This design was run with modified .lib files in place of the original ASAP7 PDK's. Gate delays, capacitances and power were changed (see the excerpt below), so these are not the results of the original ASAP7. The PDK's .lef, .gds and wire RC files are unchanged.

--- config.mk ---
export PLATFORM = asap7
export DESIGN_NAME = cmp_seq_flat
export DESIGN_NICKNAME = d
export VERILOG_FILES = /design/src/rtl/cmp_seq_if.sv /design/src/rtl/cmp_seq.sv /design/src/flat_wrapper.sv
export SDC_FILE = /design/constraint.sdc
export NUM_CORES = 1
export LEC_CHECK = 0
export ABC_AREA = 1
export BUFFER_PORTS_ARGS = -buffer_cell BUFx2_ASAP7_75t_R
export CAP_MARGIN = 40
export CORE_MARGIN = 1
export CORE_UTILIZATION = 48
export CORNER = WC
export DETAILED_ROUTE_END_ITERATION = 16
export GPL_ROUTABILITY_DRIVEN = 0
export PLACE_DENSITY = 0.74
export SYNTH_ARGS = -nofsm -noshare
export SYNTH_HDL_FRONTEND = slang
export SYNTH_SLANG_ARGS = --single-unit
export WC_NLDM_LIB_FILES = /design/modified/asap7sc7p5t_AO_RVT_SS_nldm_211120.lib /design/modified/asap7sc7p5t_INVBUF_RVT_SS_nldm_220122.lib /design/modified/asap7sc7p5t_OA_RVT_SS_nldm_211120.lib /design/modified/asap7sc7p5t_SIMPLE_RVT_SS_nldm_211120.lib /design/modified/asap7sc7p5t_SEQ_RVT_SS_nldm_220123.lib
--- constraint.sdc ---
# times in ps, capacitances in fF
create_clock -name clk -period 330 [get_ports clk]
set_input_delay 33 -clock clk [delete_from_list [all_inputs] [get_ports clk]]
set_output_delay 33 -clock clk [all_outputs]
set_load 3 [all_outputs]
--- src/rtl/cmp_seq_if.sv ---
// Handshake and operand bundle for cmp_seq: start/operands/cascade-in toward the
// comparator, busy/done/cascade-out back from it.
interface cmp_seq_if #(
    parameter int WIDTH = 16
);
    logic             strt;
    logic [WIDTH-1:0] A;
    logic [WIDTH-1:0] B;
    logic             AgtBi;
    logic             AeqBi;
    logic             AltBi;
    logic             busy;
    logic             done;
    logic             AgtBo;
    logic             AeqBo;
    logic             AltBo;

    modport master (
        output strt, A, B, AgtBi, AeqBi, AltBi,
        input  busy, done, AgtBo, AeqBo, AltBo
    );

    modport slave (
        input  strt, A, B, AgtBi, AeqBi, AltBi,
        output busy, done, AgtBo, AeqBo, AltBo
    );
endinterface

--- src/rtl/cmp_seq.sv ---
// Sequential MSB-first magnitude comparator with {gt,eq,lt} cascade, BITS_PER_CYC bits per clock.
// Define CMP_EARLY_DONE_EN to finish as soon as the first differing slice decides the result.
module cmp_seq #(
    parameter int WIDTH        = 16,
    parameter int BITS_PER_CYC = 1,
    parameter int SIGNED       = 0
) (
    input logic       clk,
    input logic       rst_n,
    cmp_seq_if.slave  bus
);
    localparam int N     = WIDTH / BITS_PER_CYC;
    localparam int CNT_W = $clog2(N + 1);

    if (WIDTH < 2 || (WIDTH % BITS_PER_CYC) != 0) begin : g_param_check
        $error("cmp_seq: WIDTH must be >= 2 and a multiple of BITS_PER_CYC");
    end

    typedef enum logic {IDLE, CMP} state_t;

    state_t                  state;
    logic [WIDTH-1:0]        sh_a;
    logic [WIDTH-1:0]        sh_b;
    logic [CNT_W-1:0]        cnt;
    logic [2:0]              casc;
    logic                    dec;
    logic                    dec_gt;
    logic                    running;
    logic                    done_pulse;
    logic [2:0]              result;

    logic [BITS_PER_CYC-1:0] sl_a;
    logic [BITS_PER_CYC-1:0] sl_b;
    logic                    sl_gt;
    logic                    sl_lt;
    logic                    now_dec;
    logic                    now_gt;
    logic                    last;
    logic                    finish;

    always_comb begin
        sl_a = sh_a[WIDTH-1 -: BITS_PER_CYC];
        sl_b = sh_b[WIDTH-1 -: BITS_PER_CYC];
        // Flipping both sign bits turns a two's-complement compare into an unsigned one.
        if (SIGNED != 0 && cnt == CNT_W'(N)) begin
            sl_a[BITS_PER_CYC-1] = ~sl_a[BITS_PER_CYC-1];
            sl_b[BITS_PER_CYC-1] = ~sl_b[BITS_PER_CYC-1];
        end
        sl_gt   = (sl_a > sl_b);
        sl_lt   = (sl_a < sl_b);
        now_dec = dec | sl_gt | sl_lt;
        now_gt  = dec ? dec_gt : sl_gt;
        last    = (cnt == CNT_W'(1));
`ifdef CMP_EARLY_DONE_EN
        finish  = last | now_dec;
`else
        finish  = last;
`endif
    end

    always_ff @(posedge clk or negedge rst_n) begin
        if (!rst_n) begin
            state      <= IDLE;
            running    <= 1'b0;
            done_pulse <= 1'b0;
            result     <= 3'b000;
            sh_a       <= '0;
            sh_b       <= '0;
            cnt        <= '0;
            casc       <= 3'b000;
            dec        <= 1'b0;
            dec_gt     <= 1'b0;
        end else begin
            done_pulse <= 1'b0;
            case (state)
                IDLE: begin
                    if (bus.strt) begin
                        sh_a    <= bus.A;
                        sh_b    <= bus.B;
                        casc    <= {bus.AgtBi, bus.AeqBi, bus.AltBi};
                        result  <= 3'b000;
                        cnt     <= CNT_W'(N);
                        dec     <= 1'b0;
                        dec_gt  <= 1'b0;
                        running <= 1'b1;
                        state   <= CMP;
                    end
                end
                CMP: begin
                    sh_a   <= sh_a << BITS_PER_CYC;
                    sh_b   <= sh_b << BITS_PER_CYC;
                    cnt    <= cnt - 1'b1;
                    dec    <= now_dec;
                    dec_gt <= now_gt;
                    if (finish) begin
                        // Equal operands pass the captured cascade through untouched.
                        result     <= now_dec ? {now_gt, 1'b0, ~now_gt} : casc;
                        done_pulse <= 1'b1;
                        running    <= 1'b0;
                        state      <= IDLE;
                    end
                end
                default: state <= IDLE;
            endcase
        end
    end

    assign bus.busy  = running;
    assign bus.done  = done_pulse;
    assign bus.AgtBo = result[2];
    assign bus.AeqBo = result[1];
    assign bus.AltBo = result[0];
endmodule

--- src/flat_wrapper.sv ---
// flat-port wrapper written by rule: the top's interface ports become plain ports
module cmp_seq_flat 
#(
    parameter int WIDTH        = 16,
    parameter int BITS_PER_CYC = 1,
    parameter int SIGNED       = 0
)
  (clk, rst_n, bus_strt, bus_A, bus_B, bus_AgtBi, bus_AeqBi, bus_AltBi, bus_busy, bus_done, bus_AgtBo, bus_AeqBo, bus_AltBo);
  cmp_seq_if #(.WIDTH(WIDTH)) bus_i ();
  input logic clk;
  input logic rst_n;
  input wire logic [$bits(bus_i.strt)-1:0] bus_strt;
  input wire logic [$bits(bus_i.A)-1:0] bus_A;
  input wire logic [$bits(bus_i.B)-1:0] bus_B;
  input wire logic [$bits(bus_i.AgtBi)-1:0] bus_AgtBi;
  input wire logic [$bits(bus_i.AeqBi)-1:0] bus_AeqBi;
  input wire logic [$bits(bus_i.AltBi)-1:0] bus_AltBi;
  output wire logic [$bits(bus_i.busy)-1:0] bus_busy;
  output wire logic [$bits(bus_i.done)-1:0] bus_done;
  output wire logic [$bits(bus_i.AgtBo)-1:0] bus_AgtBo;
  output wire logic [$bits(bus_i.AeqBo)-1:0] bus_AeqBo;
  output wire logic [$bits(bus_i.AltBo)-1:0] bus_AltBo;
  assign bus_i.strt = bus_strt;
  assign bus_i.A = bus_A;
  assign bus_i.B = bus_B;
  assign bus_i.AgtBi = bus_AgtBi;
  assign bus_i.AeqBi = bus_AeqBi;
  assign bus_i.AltBi = bus_AltBi;
  assign bus_busy = bus_i.busy;
  assign bus_done = bus_i.done;
  assign bus_AgtBo = bus_i.AgtBo;
  assign bus_AeqBo = bus_i.AeqBo;
  assign bus_AltBo = bus_i.AltBo;
  cmp_seq #(.WIDTH(WIDTH), .BITS_PER_CYC(BITS_PER_CYC), .SIGNED(SIGNED)) u_core (.clk(clk), .rst_n(rst_n), .bus(bus_i));
endmodule
--- asap7_excerpts/config.mk ---
# Some lines of asap7/config.mk
# A value set with ?= is a default, which the design's own settings replace.
export DONT_USE_CELLS          = *x1p*_ASAP7* *xp*_ASAP7*
export DONT_USE_CELLS          += SDF* ICG*
export PLACE_DENSITY ?= 0.60
export MIN_ROUTING_LAYER       ?= M2
export MIN_CLK_ROUTING_LAYER   ?= M4
export MAX_ROUTING_LAYER       ?= M7
--- asap7_excerpts/tech.lef ---
# Some lines of asap7/lef/asap7_tech_1x_201209.lef
LAYER M2
  TYPE ROUTING ;
  DIRECTION HORIZONTAL ;
  WIDTH 0.018 ;
  PITCH 0.045 0.036 ;
END M2
LAYER M3
  TYPE ROUTING ;
  DIRECTION VERTICAL ;
  PITCH 0.036 ;
  WIDTH 0.018 ;
END M3
LAYER M4
  TYPE ROUTING ;
  DIRECTION HORIZONTAL ;
  PITCH 0.048 ;
  WIDTH 0.024 ;
END M4
LAYER M5
  TYPE ROUTING ;
  DIRECTION VERTICAL ;
  PITCH 0.048 ;
  WIDTH 0.024 ;
END M5
LAYER M6
  TYPE ROUTING ;
  DIRECTION HORIZONTAL ;
  PITCH 0.064 ;
  WIDTH 0.032 ;
END M6
LAYER M7
  TYPE ROUTING ;
  DIRECTION VERTICAL ;
  PITCH 0.064 ;
  WIDTH 0.032 ;
  TYPE ROUTING ;
  DIRECTION VERTICAL ;
END M7
# Some lines of asap7/lef/asap7sc7p5t_28_R_1x_220121a.lef
SITE asap7sc7p5t
  CLASS CORE ;
  SIZE 0.054 BY 0.270 ;
END asap7sc7p5t
--- asap7_excerpts/setRC.tcl ---
# Some lines of asap7/setRC.tcl
# Resistance in kohm and capacitance in fF, per um of wire. Final timing uses extracted values instead.
set_layer_rc -layer M2 -resistance 4.62311E-02 -capacitance 1.84542E-01
set_layer_rc -layer M3 -resistance 3.63251E-02 -capacitance 1.53955E-01
set_layer_rc -layer M4 -resistance 2.03083E-02 -capacitance 1.89434E-01
set_layer_rc -layer M5 -resistance 1.93005E-02 -capacitance 1.71593E-01
set_layer_rc -layer M6 -resistance 1.18619E-02 -capacitance 1.76146E-01
set_layer_rc -layer M7 -resistance 1.25311E-02 -capacitance 1.47030E-01
set_wire_rc -signal -resistance 3.23151E-02 -capacitance 1.73323E-01
set_wire_rc -clock -resistance 5.13971E-02 -capacitance 1.44549E-01
--- asap7_excerpts/modified/cells.lib ---
/* modified .lib (not the original values) */
/* An excerpt, not the whole library; the values are the modified ones that the flow read. Cells:
   for some kinds of gate, the type with the most instances after synthesis (run 1). Some cells of
   the worst setup path after layout (run 1) are included. Some of that path's arcs have their delay
   table, with only the index points near the path's slews and loads. Of an arc's conditions, only
   those that set its delay on the path are kept. Further tables are examples, with their first few
   index points only. Units and nominal conditions, the same in each file, are given once.
   Everything else is left out. */
/* /design/modified/asap7sc7p5t_AO_RVT_SS_nldm_211120.lib (modified) */
library (asap7sc7p5t_AO_RVT_SS_nldm_211120) {
  delay_model : table_lookup;
  capacitive_load_unit (1,ff);
  leakage_power_unit : "1pW";
  time_unit : "1ps";
  voltage_unit : "1V";
  input_threshold_pct_fall : 50;
  input_threshold_pct_rise : 50;
  nom_voltage : 0.63;
  output_threshold_pct_fall : 50;
  output_threshold_pct_rise : 50;
  slew_lower_threshold_pct_fall : 10;
  slew_lower_threshold_pct_rise : 10;
  slew_upper_threshold_pct_fall : 90;
  slew_upper_threshold_pct_rise : 90;
  lu_table_template (delay_template_7x7_x1) {
    variable_1 : input_net_transition;
    variable_2 : total_output_net_capacitance;
  }
  cell (AO21x2_ASAP7_75t_R) {
    area : 0.10206;
    leakage_power () {
      value : 2709.69;
    }
    pin (Y) {
      direction : output;
      function : "(A1 * A2) + (B)";
    }
    pin (A1) {
      direction : input;
      capacitance : 0.623093;
      rise_capacitance : 0.623093;
      fall_capacitance : 0.614709;
    }
    pin (A2) {
      direction : input;
      capacitance : 0.64092;
      rise_capacitance : 0.64092;
      fall_capacitance : 0.640794;
    }
    pin (B) {
      direction : input;
      capacitance : 0.641648;
      rise_capacitance : 0.637106;
      fall_capacitance : 0.641648;
    }
  }
  cell (AO22x2_ASAP7_75t_R) {
    area : 0.1458;
    pin (Y) {
      direction : output;
      function : "(A1 * A2) + (B1 * B2)";
      timing () {
        related_pin : "B1";
        timing_sense : positive_unate;
        timing_type : combinational;
        when : "(!A1 * A2 * B2)";
        cell_fall (delay_template_7x7_x1) {
          index_1 ("40, 80");
          index_2 ("1.44, 2.88");
          values ( \
            "49.2785, 54.6295", \
            "60.4843, 65.9411" \
          );
        }
      }
    }
    pin (A1) {
      direction : input;
      capacitance : 0.569709;
      rise_capacitance : 0.569709;
      fall_capacitance : 0.567865;
    }
    pin (A2) {
      direction : input;
      capacitance : 0.625313;
      rise_capacitance : 0.620961;
      fall_capacitance : 0.625313;
    }
    pin (B1) {
      direction : input;
      capacitance : 0.610224;
      rise_capacitance : 0.610224;
      fall_capacitance : 0.602576;
    }
    pin (B2) {
      direction : input;
      capacitance : 0.657648;
      rise_capacitance : 0.657648;
      fall_capacitance : 0.657311;
    }
  }
}
/* /design/modified/asap7sc7p5t_INVBUF_RVT_SS_nldm_220122.lib (modified) */
library (asap7sc7p5t_INVBUF_RVT_SS_nldm_211120) {
  lu_table_template (delay_template_7x7_x1) {
    variable_1 : input_net_transition;
    variable_2 : total_output_net_capacitance;
  }
  cell (BUFx2_ASAP7_75t_R) {
    area : 0.0729;
    leakage_power () {
      value : 2357.38;
    }
    pin (Y) {
      direction : output;
      function : "A";
    }
    pin (A) {
      direction : input;
      capacitance : 0.693905;
      rise_capacitance : 0.693905;
      fall_capacitance : 0.693734;
    }
  }
  cell (BUFx5_ASAP7_75t_R) {
    area : 0.11664;
    pin (Y) {
      direction : output;
      function : "A";
      timing () {
        related_pin : "A";
        timing_sense : positive_unate;
        timing_type : combinational;
        cell_fall (delay_template_7x7_x1) {
          index_1 ("20, 40");
          index_2 ("11.52, 23.04");
          values ( \
            "27.6696, 34.513", \
            "31.7219, 38.5706" \
          );
        }
      }
    }
    pin (A) {
      direction : input;
      capacitance : 0.804894;
      rise_capacitance : 0.804834;
      fall_capacitance : 0.804894;
    }
  }
  cell (INVx1_ASAP7_75t_R) {
    area : 0.04374;
    leakage_power () {
      value : 848.59;
    }
    pin (Y) {
      direction : output;
      function : "!A";
    }
    pin (A) {
      direction : input;
      capacitance : 0.601917;
      rise_capacitance : 0.601917;
      fall_capacitance : 0.601236;
    }
  }
  cell (INVx3_ASAP7_75t_R) {
    area : 0.0729;
    pin (Y) {
      direction : output;
      function : "!A";
      timing () {
        related_pin : "A";
        timing_sense : negative_unate;
        timing_type : combinational;
        cell_fall (delay_template_7x7_x1) {
          index_1 ("20, 40, 80, 160");
          index_2 ("11.52, 23.04, 46.08, 92.16");
          values ( \
            "17.7554, 29.2484, 52.2868, 98.4318", \
            "22.5313, 34.0987, 57.0967, 102.994", \
            "30.9579, 43.7146, 66.7089, 112.686", \
            "42.7545, 60.2992, 86.0709, 131.814" \
          );
        }
      }
    }
    pin (A) {
      direction : input;
      capacitance : 1.70786;
      rise_capacitance : 1.70786;
      fall_capacitance : 1.70539;
    }
  }
}
/* /design/modified/asap7sc7p5t_OA_RVT_SS_nldm_211120.lib (modified) */
library (asap7sc7p5t_OA_RVT_SS_nldm_211120) {
  lu_table_template (delay_template_7x7_x1) {
    variable_1 : input_net_transition;
    variable_2 : total_output_net_capacitance;
  }
  power_lut_template (power_template_7x7_x1) {
    variable_1 : input_transition_time;
    variable_2 : total_output_net_capacitance;
  }
  cell (OAI21x1_ASAP7_75t_R) {
    area : 0.11664;
    leakage_power () {
      value : 2310.14;
    }
    pin (Y) {
      direction : output;
      function : "(!A1 * !A2) + (!B)";
      timing () {
        related_pin : "A1";
        timing_sense : negative_unate;
        timing_type : combinational;
        cell_rise (delay_template_7x7_x1) {
          index_1 ("5, 10, 20");
          index_2 ("0.72, 1.44");
          values ( \
            "8.16053, 10.6857", \
            "8.92237, 11.4355", \
            "10.5561, 13.0756" \
          );
        }
      }
      internal_power () {
        related_pin : "B";
        when : "(!A1 * A2)";
        rise_power (power_template_7x7_x1) {
          index_1 ("5, 10");
          index_2 ("0.72, 1.44, 2.88");
          values ( \
            "0.21606, 0.218763, 0.221135", \
            "0.212219, 0.214917, 0.218742" \
          );
        }
      }
    }
    pin (A1) {
      direction : input;
      capacitance : 1.25445;
      rise_capacitance : 1.25445;
      fall_capacitance : 1.24255;
    }
    pin (A2) {
      direction : input;
      capacitance : 1.06673;
      rise_capacitance : 1.06673;
      fall_capacitance : 1.06445;
    }
    pin (B) {
      direction : input;
      capacitance : 1.42442;
      rise_capacitance : 1.4233;
      fall_capacitance : 1.42442;
    }
  }
}
/* /design/modified/asap7sc7p5t_SIMPLE_RVT_SS_nldm_211120.lib (modified) */
library (asap7sc7p5t_SIMPLE_RVT_SS_nldm_211120) {
  lu_table_template (delay_template_7x7_x1) {
    variable_1 : input_net_transition;
    variable_2 : total_output_net_capacitance;
  }
  power_lut_template (power_template_7x7_x1) {
    variable_1 : input_transition_time;
    variable_2 : total_output_net_capacitance;
  }
  cell (AND2x2_ASAP7_75t_R) {
    area : 0.08748;
    leakage_power () {
      value : 4946.03;
    }
    pin (Y) {
      direction : output;
      function : "(A * B)";
      timing () {
        related_pin : "A";
        timing_sense : positive_unate;
        timing_type : combinational;
        cell_rise (delay_template_7x7_x1) {
          index_1 ("5, 10");
          index_2 ("1.44, 2.88");
          values ( \
            "28.8982, 34.6926", \
            "30.3545, 36.146" \
          );
        }
      }
    }
    pin (A) {
      direction : input;
      capacitance : 0.590695;
      rise_capacitance : 0.590695;
      fall_capacitance : 0.577043;
    }
    pin (B) {
      direction : input;
      capacitance : 0.647312;
      rise_capacitance : 0.646652;
      fall_capacitance : 0.647312;
    }
  }
  cell (NAND2x1_ASAP7_75t_R) {
    area : 0.08748;
    leakage_power () {
      value : 2233.58;
    }
    pin (Y) {
      direction : output;
      function : "(!A) + (!B)";
      internal_power () {
        related_pin : "B";
        rise_power (power_template_7x7_x1) {
          index_1 ("5, 10, 20");
          index_2 ("0.72, 1.44");
          values ( \
            "0.0836104, 0.0862256", \
            "0.0801765, 0.0834511", \
            "0.07751, 0.0792763" \
          );
        }
      }
    }
    pin (A) {
      direction : input;
      capacitance : 0.841658;
      rise_capacitance : 0.841658;
      fall_capacitance : 0.812102;
    }
    pin (B) {
      direction : input;
      capacitance : 0.841244;
      rise_capacitance : 0.84116;
      fall_capacitance : 0.841244;
    }
  }
  cell (NAND2x2_ASAP7_75t_R) {
    area : 0.1458;
    pin (Y) {
      direction : output;
      function : "(!A) + (!B)";
      timing () {
        related_pin : "A";
        timing_sense : negative_unate;
        timing_type : combinational;
        cell_rise (delay_template_7x7_x1) {
          index_1 ("10, 20, 40");
          index_2 ("5.76, 11.52, 23.04, 46.08");
          values ( \
            "20.042, 32.0964, 56.1341, 104.164", \
            "22.3192, 34.4806, 58.4903, 106.506", \
            "27.3236, 39.4219, 63.3755, 111.548" \
          );
        }
      }
    }
    pin (A) {
      direction : input;
      capacitance : 1.63001;
      rise_capacitance : 1.63001;
      fall_capacitance : 1.5746;
    }
    pin (B) {
      direction : input;
      capacitance : 1.73896;
      rise_capacitance : 1.73896;
      fall_capacitance : 1.73686;
    }
  }
  cell (NOR2x1_ASAP7_75t_R) {
    area : 0.08748;
    leakage_power () {
      value : 1501.31;
    }
    pin (Y) {
      direction : output;
      function : "(!A * !B)";
      timing () {
        related_pin : "A";
        timing_sense : negative_unate;
        timing_type : combinational;
        cell_rise (delay_template_7x7_x1) {
          index_1 ("5, 10");
          index_2 ("0.72, 1.44");
          values ( \
            "12.5502, 16.7353", \
            "14.0191, 18.2353" \
          );
        }
      }
    }
    pin (A) {
      direction : input;
      capacitance : 1.20346;
      rise_capacitance : 1.16876;
      fall_capacitance : 1.20346;
    }
    pin (B) {
      direction : input;
      capacitance : 1.22324;
      rise_capacitance : 1.22324;
      fall_capacitance : 1.22103;
    }
  }
  cell (OR3x1_ASAP7_75t_R) {
    area : 0.08748;
    leakage_power () {
      value : 2006.91;
    }
    pin (Y) {
      direction : output;
      function : "(A) + (B) + (C)";
      timing () {
        related_pin : "A";
        timing_sense : positive_unate;
        timing_type : combinational;
        cell_rise (delay_template_7x7_x1) {
          index_1 ("5, 10");
          index_2 ("0.72, 1.44");
          values ( \
            "12.7055, 15.9243", \
            "13.8574, 17.092" \
          );
        }
      }
    }
    pin (A) {
      direction : input;
      capacitance : 0.708441;
      rise_capacitance : 0.708441;
      fall_capacitance : 0.707486;
    }
    pin (B) {
      direction : input;
      capacitance : 0.659065;
      rise_capacitance : 0.650559;
      fall_capacitance : 0.659065;
    }
    pin (C) {
      direction : input;
      capacitance : 0.659737;
      rise_capacitance : 0.648212;
      fall_capacitance : 0.659737;
    }
  }
  cell (TIEHIx1_ASAP7_75t_R) {
    area : 0.04374;
    leakage_power () {
      value : 1.25266;
    }
    pin (H) {
      direction : output;
      function : "1";
    }
  }
}
/* /design/modified/asap7sc7p5t_SEQ_RVT_SS_nldm_220123.lib (modified) */
library (asap7sc7p5t_SEQ_RVT_SS_nldm_220123) {
  lu_table_template (delay_template_7x7) {
    variable_1 : input_net_transition;
    variable_2 : total_output_net_capacitance;
  }
  power_lut_template (passive_power_template_7x1) {
    variable_1 : input_transition_time;
  }
  cell (DFFASRHQNx1_ASAP7_75t_R) {
    area : 0.37908;
    leakage_power () {
      value : 7808.56;
    }
    pin (QN) {
      direction : output;
      function : "IQN";
      timing () {
        related_pin : "CLK";
        timing_sense : non_unate;
        timing_type : rising_edge;
        cell_fall (delay_template_7x7) {
          index_1 ("20, 40, 80");
          index_2 ("0.72, 1.44, 2.88");
          values ( \
            "86.7378, 96.182, 110.527", \
            "93.7121, 103.155, 117.51", \
            "104.838, 114.318, 128.674" \
          );
        }
      }
    }
    pin (CLK) {
      direction : input;
      capacitance : 0.412283;
      rise_capacitance : 0.412283;
      fall_capacitance : 0.411726;
      internal_power () {
        when : "(!D * !RESETN * !SETN * !QN)";
        rise_power (passive_power_template_7x1) {
          index_1 ("5, 10");
          values ( \
            "0.17406, 0.172771" \
          );
        }
      }
    }
    pin (D) {
      direction : input;
      capacitance : 0.50142;
      rise_capacitance : 0.50142;
      fall_capacitance : 0.495608;
    }
    pin (RESETN) {
      direction : input;
      capacitance : 0.668824;
      rise_capacitance : 0.668824;
      fall_capacitance : 0.666013;
    }
    pin (SETN) {
      direction : input;
      capacitance : 0.975089;
      rise_capacitance : 0.975089;
      fall_capacitance : 0.974605;
    }
    ff (IQN,IQNN) {
      clear : "!SETN";
      clocked_on : "CLK";
      next_state : "!D";
      preset : "!RESETN";
    }
  }
}
Results with the modified .lib:
Word level (Yosys, flattened, before mapping). Cells that the tools add are included.

$add $sub $neg: 1. Order comparisons: 2. Equal/unequal tests: 3. Multiplexer cells: 22. Bitwise operators: 4. Reduce and logical (&&, ||, !) cells: 2.

Operator list (count): 16-bit case mux with 2 select lines (2); 16-bit two-way mux (2); 5-bit case mux with 2 select lines (1); 3-bit two-way mux (3); 1-bit two-way mux (8); 1-bit case mux with 2 select lines (4); 3-bit case mux with 2 select lines (1); 5-bit by 1-bit equality test with 1-bit output (second input constant) (1); 5-bit two-way mux (1); 5-bit by 1-bit subtractor with 5-bit output (second input constant) (1); 2-bit inequality test (second input constant) (2); 2-bit AND reduction (2); 1-bit NOT (2); 1-bit OR (2); 1-bit greater-than comparator (1); 1-bit < comparator (1).

Flip-flop bits (word level): 48. Bits of input ports: 38. Output and inout port bits: 5. Word-level logic and storage cells: 44.

Longest topological paths before layout. Gate-level depths: netlist (run 1).

Depth in word-level cells: 6. Mapped depth: 7. Mapped depth without buffers: 6.

Least setup slack after synthesis (run 1). Ideal clock, no wire load.

Kind: flip-flop to flip-flop. Start point: register u_core.state. End point: register u_core.cnt[1]. Library setup time: 33.4 ps. Arrival: 206.5 ps. Slack: 90.1 ps. Stages on the path, launching flop included: 7. Path buffers: 2. Path through: DFFASRHQNx1 BUFx6f NAND2x2 INVx4 BUFx12f OR3x1 NAND2x2.

Word-level cells in the longest chain between the ends: 2. Elaborated cells on any way between the ends: 3. Classes of those cells: eq/ne (1); mux (1); bitwise (1).

Ends and longest elaborated chain: start: declaration (line cmp_seq.sv:21) `state_t state;`; start signal: assignment (line cmp_seq.sv:63) `state <= IDLE;`; start signal: assignment (line cmp_seq.sv:86) `state <= CMP;`; start signal: assignment (line cmp_seq.sv:100) `state <= IDLE;`; 1-bit NOT (no source line); 5-bit case mux with 2 select lines / 2-bit inequality test (equally long branches); end signal: assignment (line cmp_seq.sv:82) `cnt <= CNT_W'(N);`; end signal: assignment (line cmp_seq.sv:92) `cnt <= cnt - 1'b1;`; end: declaration (line cmp_seq.sv:24) `logic [CNT_W-1:0] cnt;`.

Parallel ways exist; a longest one is shown, timed or not. A chain may end at the register's enable or synchronous reset.

Final worst setup path (run 1).
Start point: register u_core.state. End point: register u_core.sh_b[0].

Word-level cells in the longest chain between the ends: 2. Elaborated cells on any way between the ends: 3. Classes of those cells: eq/ne (1); mux (1); bitwise (1).

Ends and longest elaborated chain: 1-bit NOT (no source line); 16-bit case mux with 2 select lines / 2-bit inequality test (equally long branches); end signal: assignment (line cmp_seq.sv:79) `sh_b <= bus.B;`; end signal: assignment (line cmp_seq.sv:91) `sh_b <= sh_b << BITS_PER_CYC;`; end: declaration (line cmp_seq.sv:23) `logic [WIDTH-1:0] sh_b;`.

Parallel ways exist; a longest one is shown, timed or not.

Cells and area after synthesis (run 1), for the excerpt's cell types.
Cells by type: DFFASRHQNx1 (count 48, total area 18.196 um^2); OAI21x1 (count 40, total area 4.666 um^2); NAND2x1 (count 36, total area 3.149 um^2); INVx1 (count 32, total area 1.400 um^2); OR3x1 (count 22, total area 1.925 um^2); BUFx2 (count 9, total area 0.656 um^2); NAND2x2 (count 4, total area 0.583 um^2); NOR2x1 (count 4, total area 0.350 um^2); AO21x2 (count 3, total area 0.306 um^2); AO22x2 (count 2, total area 0.292 um^2); INVx3 (count 2, total area 0.146 um^2); AND2x2 (count 1, total area 0.087 um^2); TIEHIx1 (count 1, total area 0.044 um^2); other types (12) (count 48, total area 6.022 um^2); all cells (count 252, total area 37.821 um^2).

Worst setup path after layout (run 1), arc by arc. Extracted parasitics: loads include the wires, and delays are computed at the effective capacitance, not at the whole load.

Kind: flip-flop to flip-flop. Clock arrival at the launching flip-flop: 44.8 ps.

Arcs: DFFASRHQNx1 (timing arc CLK->QN, transitions rise->fall, wire delay to the input 0.0 ps, input slew 33.7 ps, load capacitance 0.85 fF, cell delay 93.2 ps); BUFx5 (timing arc A->Y, transitions fall->fall, wire delay to the input 0.1 ps, input slew 36.5 ps, load capacitance 21.13 fF, cell delay 35.1 ps); NAND2x2 (timing arc A->Y, transitions fall->rise, wire delay to the input 1.0 ps, input slew 32.7 ps, load capacitance 14.74 fF, cell delay 43.2 ps); INVx3 (timing arc A->Y, transitions rise->fall, wire delay to the input 2.1 ps, input slew 79.3 ps, load capacitance 29.11 fF, cell delay 47.2 ps); AO22x2 (timing arc B1->Y, transitions fall->fall, wire delay to the input 4.5 ps, input slew 73.3 ps, load capacitance 0.60 fF, cell delay 55.4 ps).

Arrival: 326.6 ps. Required time: 369.8 ps. Slack: 43.2 ps.

Results with the modified .lib:
==> results.py, run 1 <==
metrics = {
    "run_status": {
        "run_status": "finished, violations left",
        "violations": "hold timing",
    },
    "drt": {
        "route.detailed.drc": 0,
        "routedWlPerCell_um": 1.54,
        "dr_wl_m3_um": 330,
        "drt_pass1_iterations": 2,
        "wl_m2_um": 246,
        "antenna_left": 0,
        "vias_per_cell": 6.02,
        "drt_wl_total_um": 667,
        "num_vias": 2611,
        "drt_iter0_drc": 77,
        "routed-wl-m4_um": 62,
    },
    "job": {
        "maxCapViolCount": 0,
    },
    "place": {
        "post-dp-hpwl_um": 444,
        "placed_area_um2": 43.4,
        "port_buffers": 42,
    },
    "cts": {
        "clk_latency_ps": 46,
        "cts_max_level": 2,
        "clk_pin_slew_ps": 37,
        "cts_buffer_depth": 2,
        "cts_buffers": 5,
        "postCtsSetupBuffers": 0,
        "clockRootBuffer": "BUFx2",
        "clock_sinks": 48,
        "cts_resized": 0,
        "cts_tree": "built",
        "ctsHoldBuffers": 29,
    },
    "sta": {
        "hold_viol_final": 6,
        "rsz0062_at_grt": "false",
        "finalSetupTns_ps": 0,
        "fmax_ghz": 3.49,
        "tightestPinTransition_ps": 177,
        "hold_slack_ps": -0.769,
        "period_share_pct": 86.9,
        "slew_headroom_pct": 44.7,
        "fin_skew_ps": 4.84,
        "drv_slew": 0,
        "period_needed_ps": 287,
        "setup_viol": 0,
    },
    "global_routing": {
        "grt_use_total_pct": 7.20,
        "grt_pass1_wl_mm": 1.13,
        "grt_pass1_vias": 2524,
        "overflow": 0,
        "grt_max_degree": 49,
    },
    "floorplan": {
        "initial_core_util_pct": 49.7,
        "die_w_um": 10.9,
        "io_pins": 43,
        "rows": 32,
        "design.core.area_um2": 76.0,
        "die_y_um": 10.9,
        "dieArea_um2": 118,
    },
    "synthesis": {
        "synthDistinctLibCells": 25,
        "ys_warn_count": 1,
        "ys_ff_latch": 48,
        "synthesis.area_um2": 37.8,
        "avgSynthCellArea_um2": 0.150,
        "ys_seq_area_share_pct": 48.1,
        "postSynthCellCount": 252,
    },
    "worst_setup_path": {
        "cp_max_fo": 21,
        "required_ps": 370,
        "endpoint_kind": "flip-flop",
        "path_delay_family": "flip-flops",
        "crit_path_cell_trace": "BUFx5, NAND2x2, INVx3, AO22x2",
        "startpoint_type": "flip-flop",
        "cp_num_buf_inv": 2,
        "critPathMaxStageDelay_ps": 93,
        "cp.arrival_ps": 327,
        "crit_slowest_cell": "DFFASRHQNx1",
        "critical_path_class": "flip-flop to flip-flop",
    },
    "power": {
        "finalPower_mw": 0.493,
        "leakage_nw": 663,
        "irDropWorstVdd_mv": 2.69,
        "powerDensity_nw_per_um2": 10600,
    },
    "min_path": {
        "worstHoldPathType": "input port to asynchronous set/reset pin",
    },
    "layout": {
        "final_common_cell": "BUFx2",
        "diodes": 0,
        "final_cell_mix": "BUFx2, DFFASRHQNx1, TIEHIx1",
        "stdcell_area_um2": 46.5,
        "final_nets": 407,
        "syn_to_final_growth_pct": 22.8,
        "nFillCells": 426,
        "layout-drive-gt1-share_pct": 37.0,
    },
}
## per-stage QoR
step | util, % | cells | setup WS (ps) | hold WS (ps)
after floorplan | - | 299 | 90.1 | 4.47
after global placement | 57.0 | 393 | 52.9 | 51.9
after detailed placement | 57.0 | 393 | 50.5 | 51.6
after CTS | 60.7 | 430 | 45.2 | 0.322
after global routing | 61.1 | 434 | 35.4 | 2.35
final | 61.1 | 434 | 43.2 | -0.769
## cell usage after synthesis
cell	instances	share of area (%)
OAI21x1	40	12
TIEHIx1	1	0.12
NAND2x2	4	1.5
AND2x2	1	0.23
BUFx6f	3	1.2
AO22x2	2	0.77
OR2x2	2	0.46
OR3x1	22	5.1
BUFx2	9	1.7
DFFASRHQNx1	48	48
NAND2x1	36	8.3
OA31x2	1	0.58
INVx1	32	3.7
OA22x2	12	4.6
NOR2x2	1	0.39
INVx3	2	0.39
OA21x2	20	5.4
BUFx3	1	0.23
NOR2x1	4	0.93
INVx4	2	0.46
AO21x1	1	0.23
INVx2	1	0.15
AO21x2	3	0.81
BUFx12f	2	1.4
NAND3x1	2	0.85
## state kept, by name, summed over array words and instances (netlist names)
signal / cells
u_core.dec_gt: 1
u_core.bus.done: 1
u_core.dec: 1
u_core.sh_b: 16
u_core.casc: 3
u_core.result: 3
u_core.sh_a: 16
u_core.bus.busy: 1
u_core.state: 1
u_core.cnt: 5
## path summary, 6_finish.rpt
check / cells past startpoint / startpoint / slack, ps / to
worst max-delay path: 4 / u_core.state$_DFF_PN0_ / 43 / u_core.sh_b[0]$_DFFE_PN0P_
worst min-delay path: 1 / rst_n / -0.8 / u_core.sh_b[8]$_DFFE_PN0P_
worst max register to register: 4 / u_core.state$_DFF_PN0_ / 43 / u_core.sh_b[0]$_DFFE_PN0P_
worst min register to register: 1 / u_core.sh_b[7]$_DFFE_PN0P_ / 67 / u_core.sh_b[8]$_DFFE_PN0P_
max in group asynchronous: 1 / rst_n / 282 / u_core.sh_a[11]$_DFFE_PN0P_
min in group clk: 5 / bus_B[8] / 5 / u_core.sh_b[8]$_DFFE_PN0P_
## logic make-up (layout without fill, tap and decap cells)
family,Yosys count,in the layout,synth area share (%)
DFF,48,48,48.1
AOI/OAI and AO/OA,79,79,24.7
other,1,48,0.116
and+or+nand+nor,72,72,17.8
buffers and inverters,52,123,9.21
## layout make-up
| type | count | area (um2) | area share, % |
|---|---|---|---|
| Timing Repair Buffer | 78 | 5.73 | 12.3 |
| Tie cell | 48 | 2.10 | 4.52 |
| Clock buffer | 8 | 0.685 | 1.48 |
| Multi-Input combinational cell | 151 | 16.1 | 34.7 |
| Tap cell | 64 | 1.87 | 4.02 |
| Sequential cell | 48 | 18.2 | 39.2 |
| Inverter | 37 | 1.78 | 3.83 |
## per-layer routing
layer | global-route usage (%) | share of wire (%) | vias up
M5 | 2.88 | 4.2 | 0
M1 | - | - | 1006
M3 | 14.2 | 49 | 151
M2 | 16.1 | 37 | 1422
M6 | 0 | 0 | 0
M7 | 0 | 0 | -
M4 | 2.04 | 9.3 | 32
## report_power, final
group          internal, mW  leakage, nW  total [mW]  switching (mW)
Combinational        0.0835          450       0.236           0.152
Clock                0.0128         12.4      0.0548          0.0419
Sequential            0.162          201       0.202          0.0405
(Power assumes the default switching activity.)
==> run 2: changes to the inputs <==
--- a/config.mk
+++ b/config.mk
@@ -5,15 +5,16 @@
 export SDC_FILE = /design/constraint.sdc
 export NUM_CORES = 1
 export LEC_CHECK = 0
-export ABC_AREA = 1
+export ABC_AREA = 0
 export BUFFER_PORTS_ARGS = -buffer_cell BUFx2_ASAP7_75t_R
 export CAP_MARGIN = 40
 export CORE_MARGIN = 1
 export CORE_UTILIZATION = 48
 export CORNER = WC
+export CTS_CLUSTER_SIZE = 40
 export DETAILED_ROUTE_END_ITERATION = 16
 export GPL_ROUTABILITY_DRIVEN = 0
-export PLACE_DENSITY = 0.74
+export PLACE_DENSITY = 0.75
 export SYNTH_ARGS = -nofsm -noshare
 export SYNTH_HDL_FRONTEND = slang
 export SYNTH_SLANG_ARGS = --single-unit
Results with the modified .lib:
==> results.py, run 2 <==
metrics = {
    "power": {
        "internal_power_mw": 0.262,
        "finalPower_mw": 0.475,
        "powerDensity_nw_per_um2": 11200,
        "clkPwrFrac_pct": 10.1,
        "power.switching_mw": 0.212,
        "seqPwrFrac_pct": 48.0,
        "switching_share_pct": 44.7,
        "leakage_nw": 585,
        "irDropWorstVdd_mv": 2.30,
        "p_comb_share_pct": 41.9,
    },
    "worst_setup_path": {
        "required_ps": 346,
        "rr_worst_depth": 3,
        "cp.arrival_ps": 329,
        "startpoint_type": "flip-flop",
        "startpoint": "u_core.state$_DFF_PN0_",
        "critical_path_class": "flip-flop to flip-flop",
        "critPathMaxStageDelay_ps": 118,
        "crit_path_cell_trace": "INVx4, BUFx2, AO21x1",
        "endpoint_kind": "flip-flop",
        "crit_slowest_cell": "DFFASRHQNx1",
        "r2r_start": "u_core.state$_DFF_PN0_",
        "cp_max_fo": 32,
    },
    "layout": {
        "diodes": 0,
        "final_cell_mix": "BUFx2, DFFASRHQNx1, TIEHIx1",
        "largestRegisters": "u_core.sh_a (16), u_core.sh_b (16), u_core.cnt (5)",
        "layout-drive-gt1-share_pct": 34.6,
        "syn_to_final_growth_pct": 21.0,
        "final_common_cell": "BUFx2",
        "nFillCells": 406,
        "final_nets": 352,
        "stdcell_area_um2": 42.5,
    },
    "place": {
        "port_buffers": 42,
        "placed_area_um2": 41.5,
        "post-dp-hpwl_um": 413,
    },
    "sta": {
        "tightestPinTransition_ps": 187,
        "setup_viol": 0,
        "rsz0062_at_grt": "false",
        "period_share_pct": 94.8,
        "period_needed_ps": 313,
        "fin_skew_ps": 4.65,
        "finalSetupTns_ps": 0,
        "hold_viol_final": 0,
        "drv_slew": 0,
        "slew_headroom_pct": 41.6,
        "fmax_ghz": 3.20,
    },
    "floorplan": {
        "io_pins": 43,
        "initial_core_util_pct": 49.5,
        "rows": 31,
        "design.core.area_um2": 71.0,
        "die_w_um": 10.6,
        "die_y_um": 10.6,
        "dieArea_um2": 111,
    },
    "drt": {
        "antenna_left": 0,
        "routedWlPerCell_um": 1.55,
        "route.detailed.drc": 0,
        "num_vias": 2377,
        "vias_per_cell": 6.31,
        "drt_wl_total_um": 586,
        "drt_iter0_drc": 80,
        "drt_pass1_iterations": 3,
    },
    "global_routing": {
        "grt_use_total_pct": 6.91,
        "grt_max_degree": 49,
        "overflow": 0,
        "grt_pass1_wl_mm": 1.01,
        "grt_pass1_vias": 2299,
    },
    "synthesis": {
        "avgSynthCellArea_um2": 0.160,
        "ys_top_cells_by_area": "DFFASRHQNx1, OA211x2, NAND2x1, AOI21x1, BUFx2",
        "synth-xor-area-share_pct": 0.456,
        "synth_comb_area_leader": "compound AO/OA/AOI/OAI gates",
        "ys_warn_count": 1,
        "ys_ff_latch": 48,
        "synthAdderAreaFrac_pct": 0.373,
        "postSynthCellCount": 219,
        "ys_seq_area_share_pct": 51.8,
        "yosysMostFrequentCell": "DFFASRHQNx1",
        "synthArstFlopShare_pct": 100,
        "synthTopCellsByCount": "DFFASRHQNx1, NAND2x1, OA211x2, AOI21x1, INVx1",
        "synth_compound_area_share_pct": 27.6,
        "synth_ff_type": "DFFASRHQNx1",
        "synthSimpleGateAreaFrac_pct": 14.4,
        "netlist.area_leader.share_pct": 51.8,
        "synth_top_area_cell": "DFFASRHQNx1",
        "synthDistinctLibCells": 27,
        "synthesis.area_um2": 35.1,
    },
    "cts": {
        "clk_pin_slew_ps": 34,
        "cts_buffer_depth": 2,
        "clock_sinks": 48,
        "cts_buffers": 5,
        "clockRootBuffer": "BUFx2",
        "cts_max_level": 2,
        "cts_resized": 0,
        "cts_tree": "built",
        "clk_latency_ps": 45,
    },
    "min_path": {
        "worstHoldPathType": "input port to asynchronous set/reset pin",
    },
    "run_status": {
        "run_status": "complete, no violations",
    },
    "job": {
        "maxCapViolCount": 0,
    },
}
run 2: cell count changes after synthesis, sizes merged, moves of 6 or more:
cell,previous run,this run
OA211,0,32
OR3,22,2
INV,37,16
OA21,20,5
OA22,12,0
AOI21,0,30
AND3,0,6
OAI21,40,2
run 2: final timing paths:
| check | to | slack (ps) |
|---|---|---|
| max | u_core.sh_a[7]$_DFFE_PN0P_ | 17 |
| min | u_core.casc[0]$_DFFE_PN0P_ | 1 |
| max reg2reg | u_core.sh_a[7]$_DFFE_PN0P_ | 17 |
| min reg2reg | u_core.sh_a[13]$_DFFE_PN0P_ | 78 |
| max in group asynchronous | u_core.sh_a[2]$_DFFE_PN0P_ | 284 |
| min in group clk | u_core.casc[1]$_DFFE_PN0P_ | 3 |
run 2: worst max-delay path: cells and delay by family (launching register included):
| kind | cells | cell delay, ps |
|---|---|---|
| AOI/OAI and AO/OA | 1 | 54 |
| DFF | 1 | 118 |
| buffers and inverters | 2 | 97 |
run 2: kinds of logic after synthesis:
group / Yosys count
AO/OA/AOI/OAI: 84
AND/OR/NAND/NOR: 54
flip-flops: 48
buffers and inverters: 30
XOR/XNOR: 1
adder cells (fa/ha/maj): 1
other: 1
run 2: what timing repair did:
item / in CTS / in global routing
setup buffers: 0 / 0
hold buffers: 5 / 1
endpoints found under the hold margin: 5 / 1
run 2: cell type report:
type	count	area [um2]	share of cell area [%]
repair buffers	55	4.07	9.57
multi-input cells	140	15.1	35.4
flip-flops and latches	48	18.2	42.8
clock buffers	6	0.452	1.06
tie cells	48	2.10	4.94
clock inverters	2	0.0875	0.206
inverters	16	0.744	1.75
well taps	62	1.81	4.25
run 2: power groups by stage:
stage	sequential, mW	combinational (mW)	clock, mW
3_3_place_gp	0.229	0.196	0
3_5_place_dp	0.230	0.198	0
4_1_cts	0.228	0.199	0.0492
6_report	0.228	0.199	0.0480
2_1_floorplan	0.227	0.170	0
5_1_grt	0.232	0.211	0.0525
run 2: per-stage QoR:
stage                     instances  hold WS (ps)  utilization [%]  setup WS (ps)
after global routing            377         0.858             59.9           16.1
after detailed placement        363          46.0             58.5           30.0
after floorplan                 266          4.47                -           10.7
after global placement          363          45.9             58.5           31.9
final                           377          1.06             59.9           17.1
after CTS                       376          2.14             59.8           24.5
run 2: routing by layer:
metal,up-vias,track usage (%),wire (um)
M5,0,2.51,23
M2,1325,14.7,217
M7,-,0,0
M1,905,-,-
M6,0,0,0
M3,120,14.2,292
M4,27,2.37,52
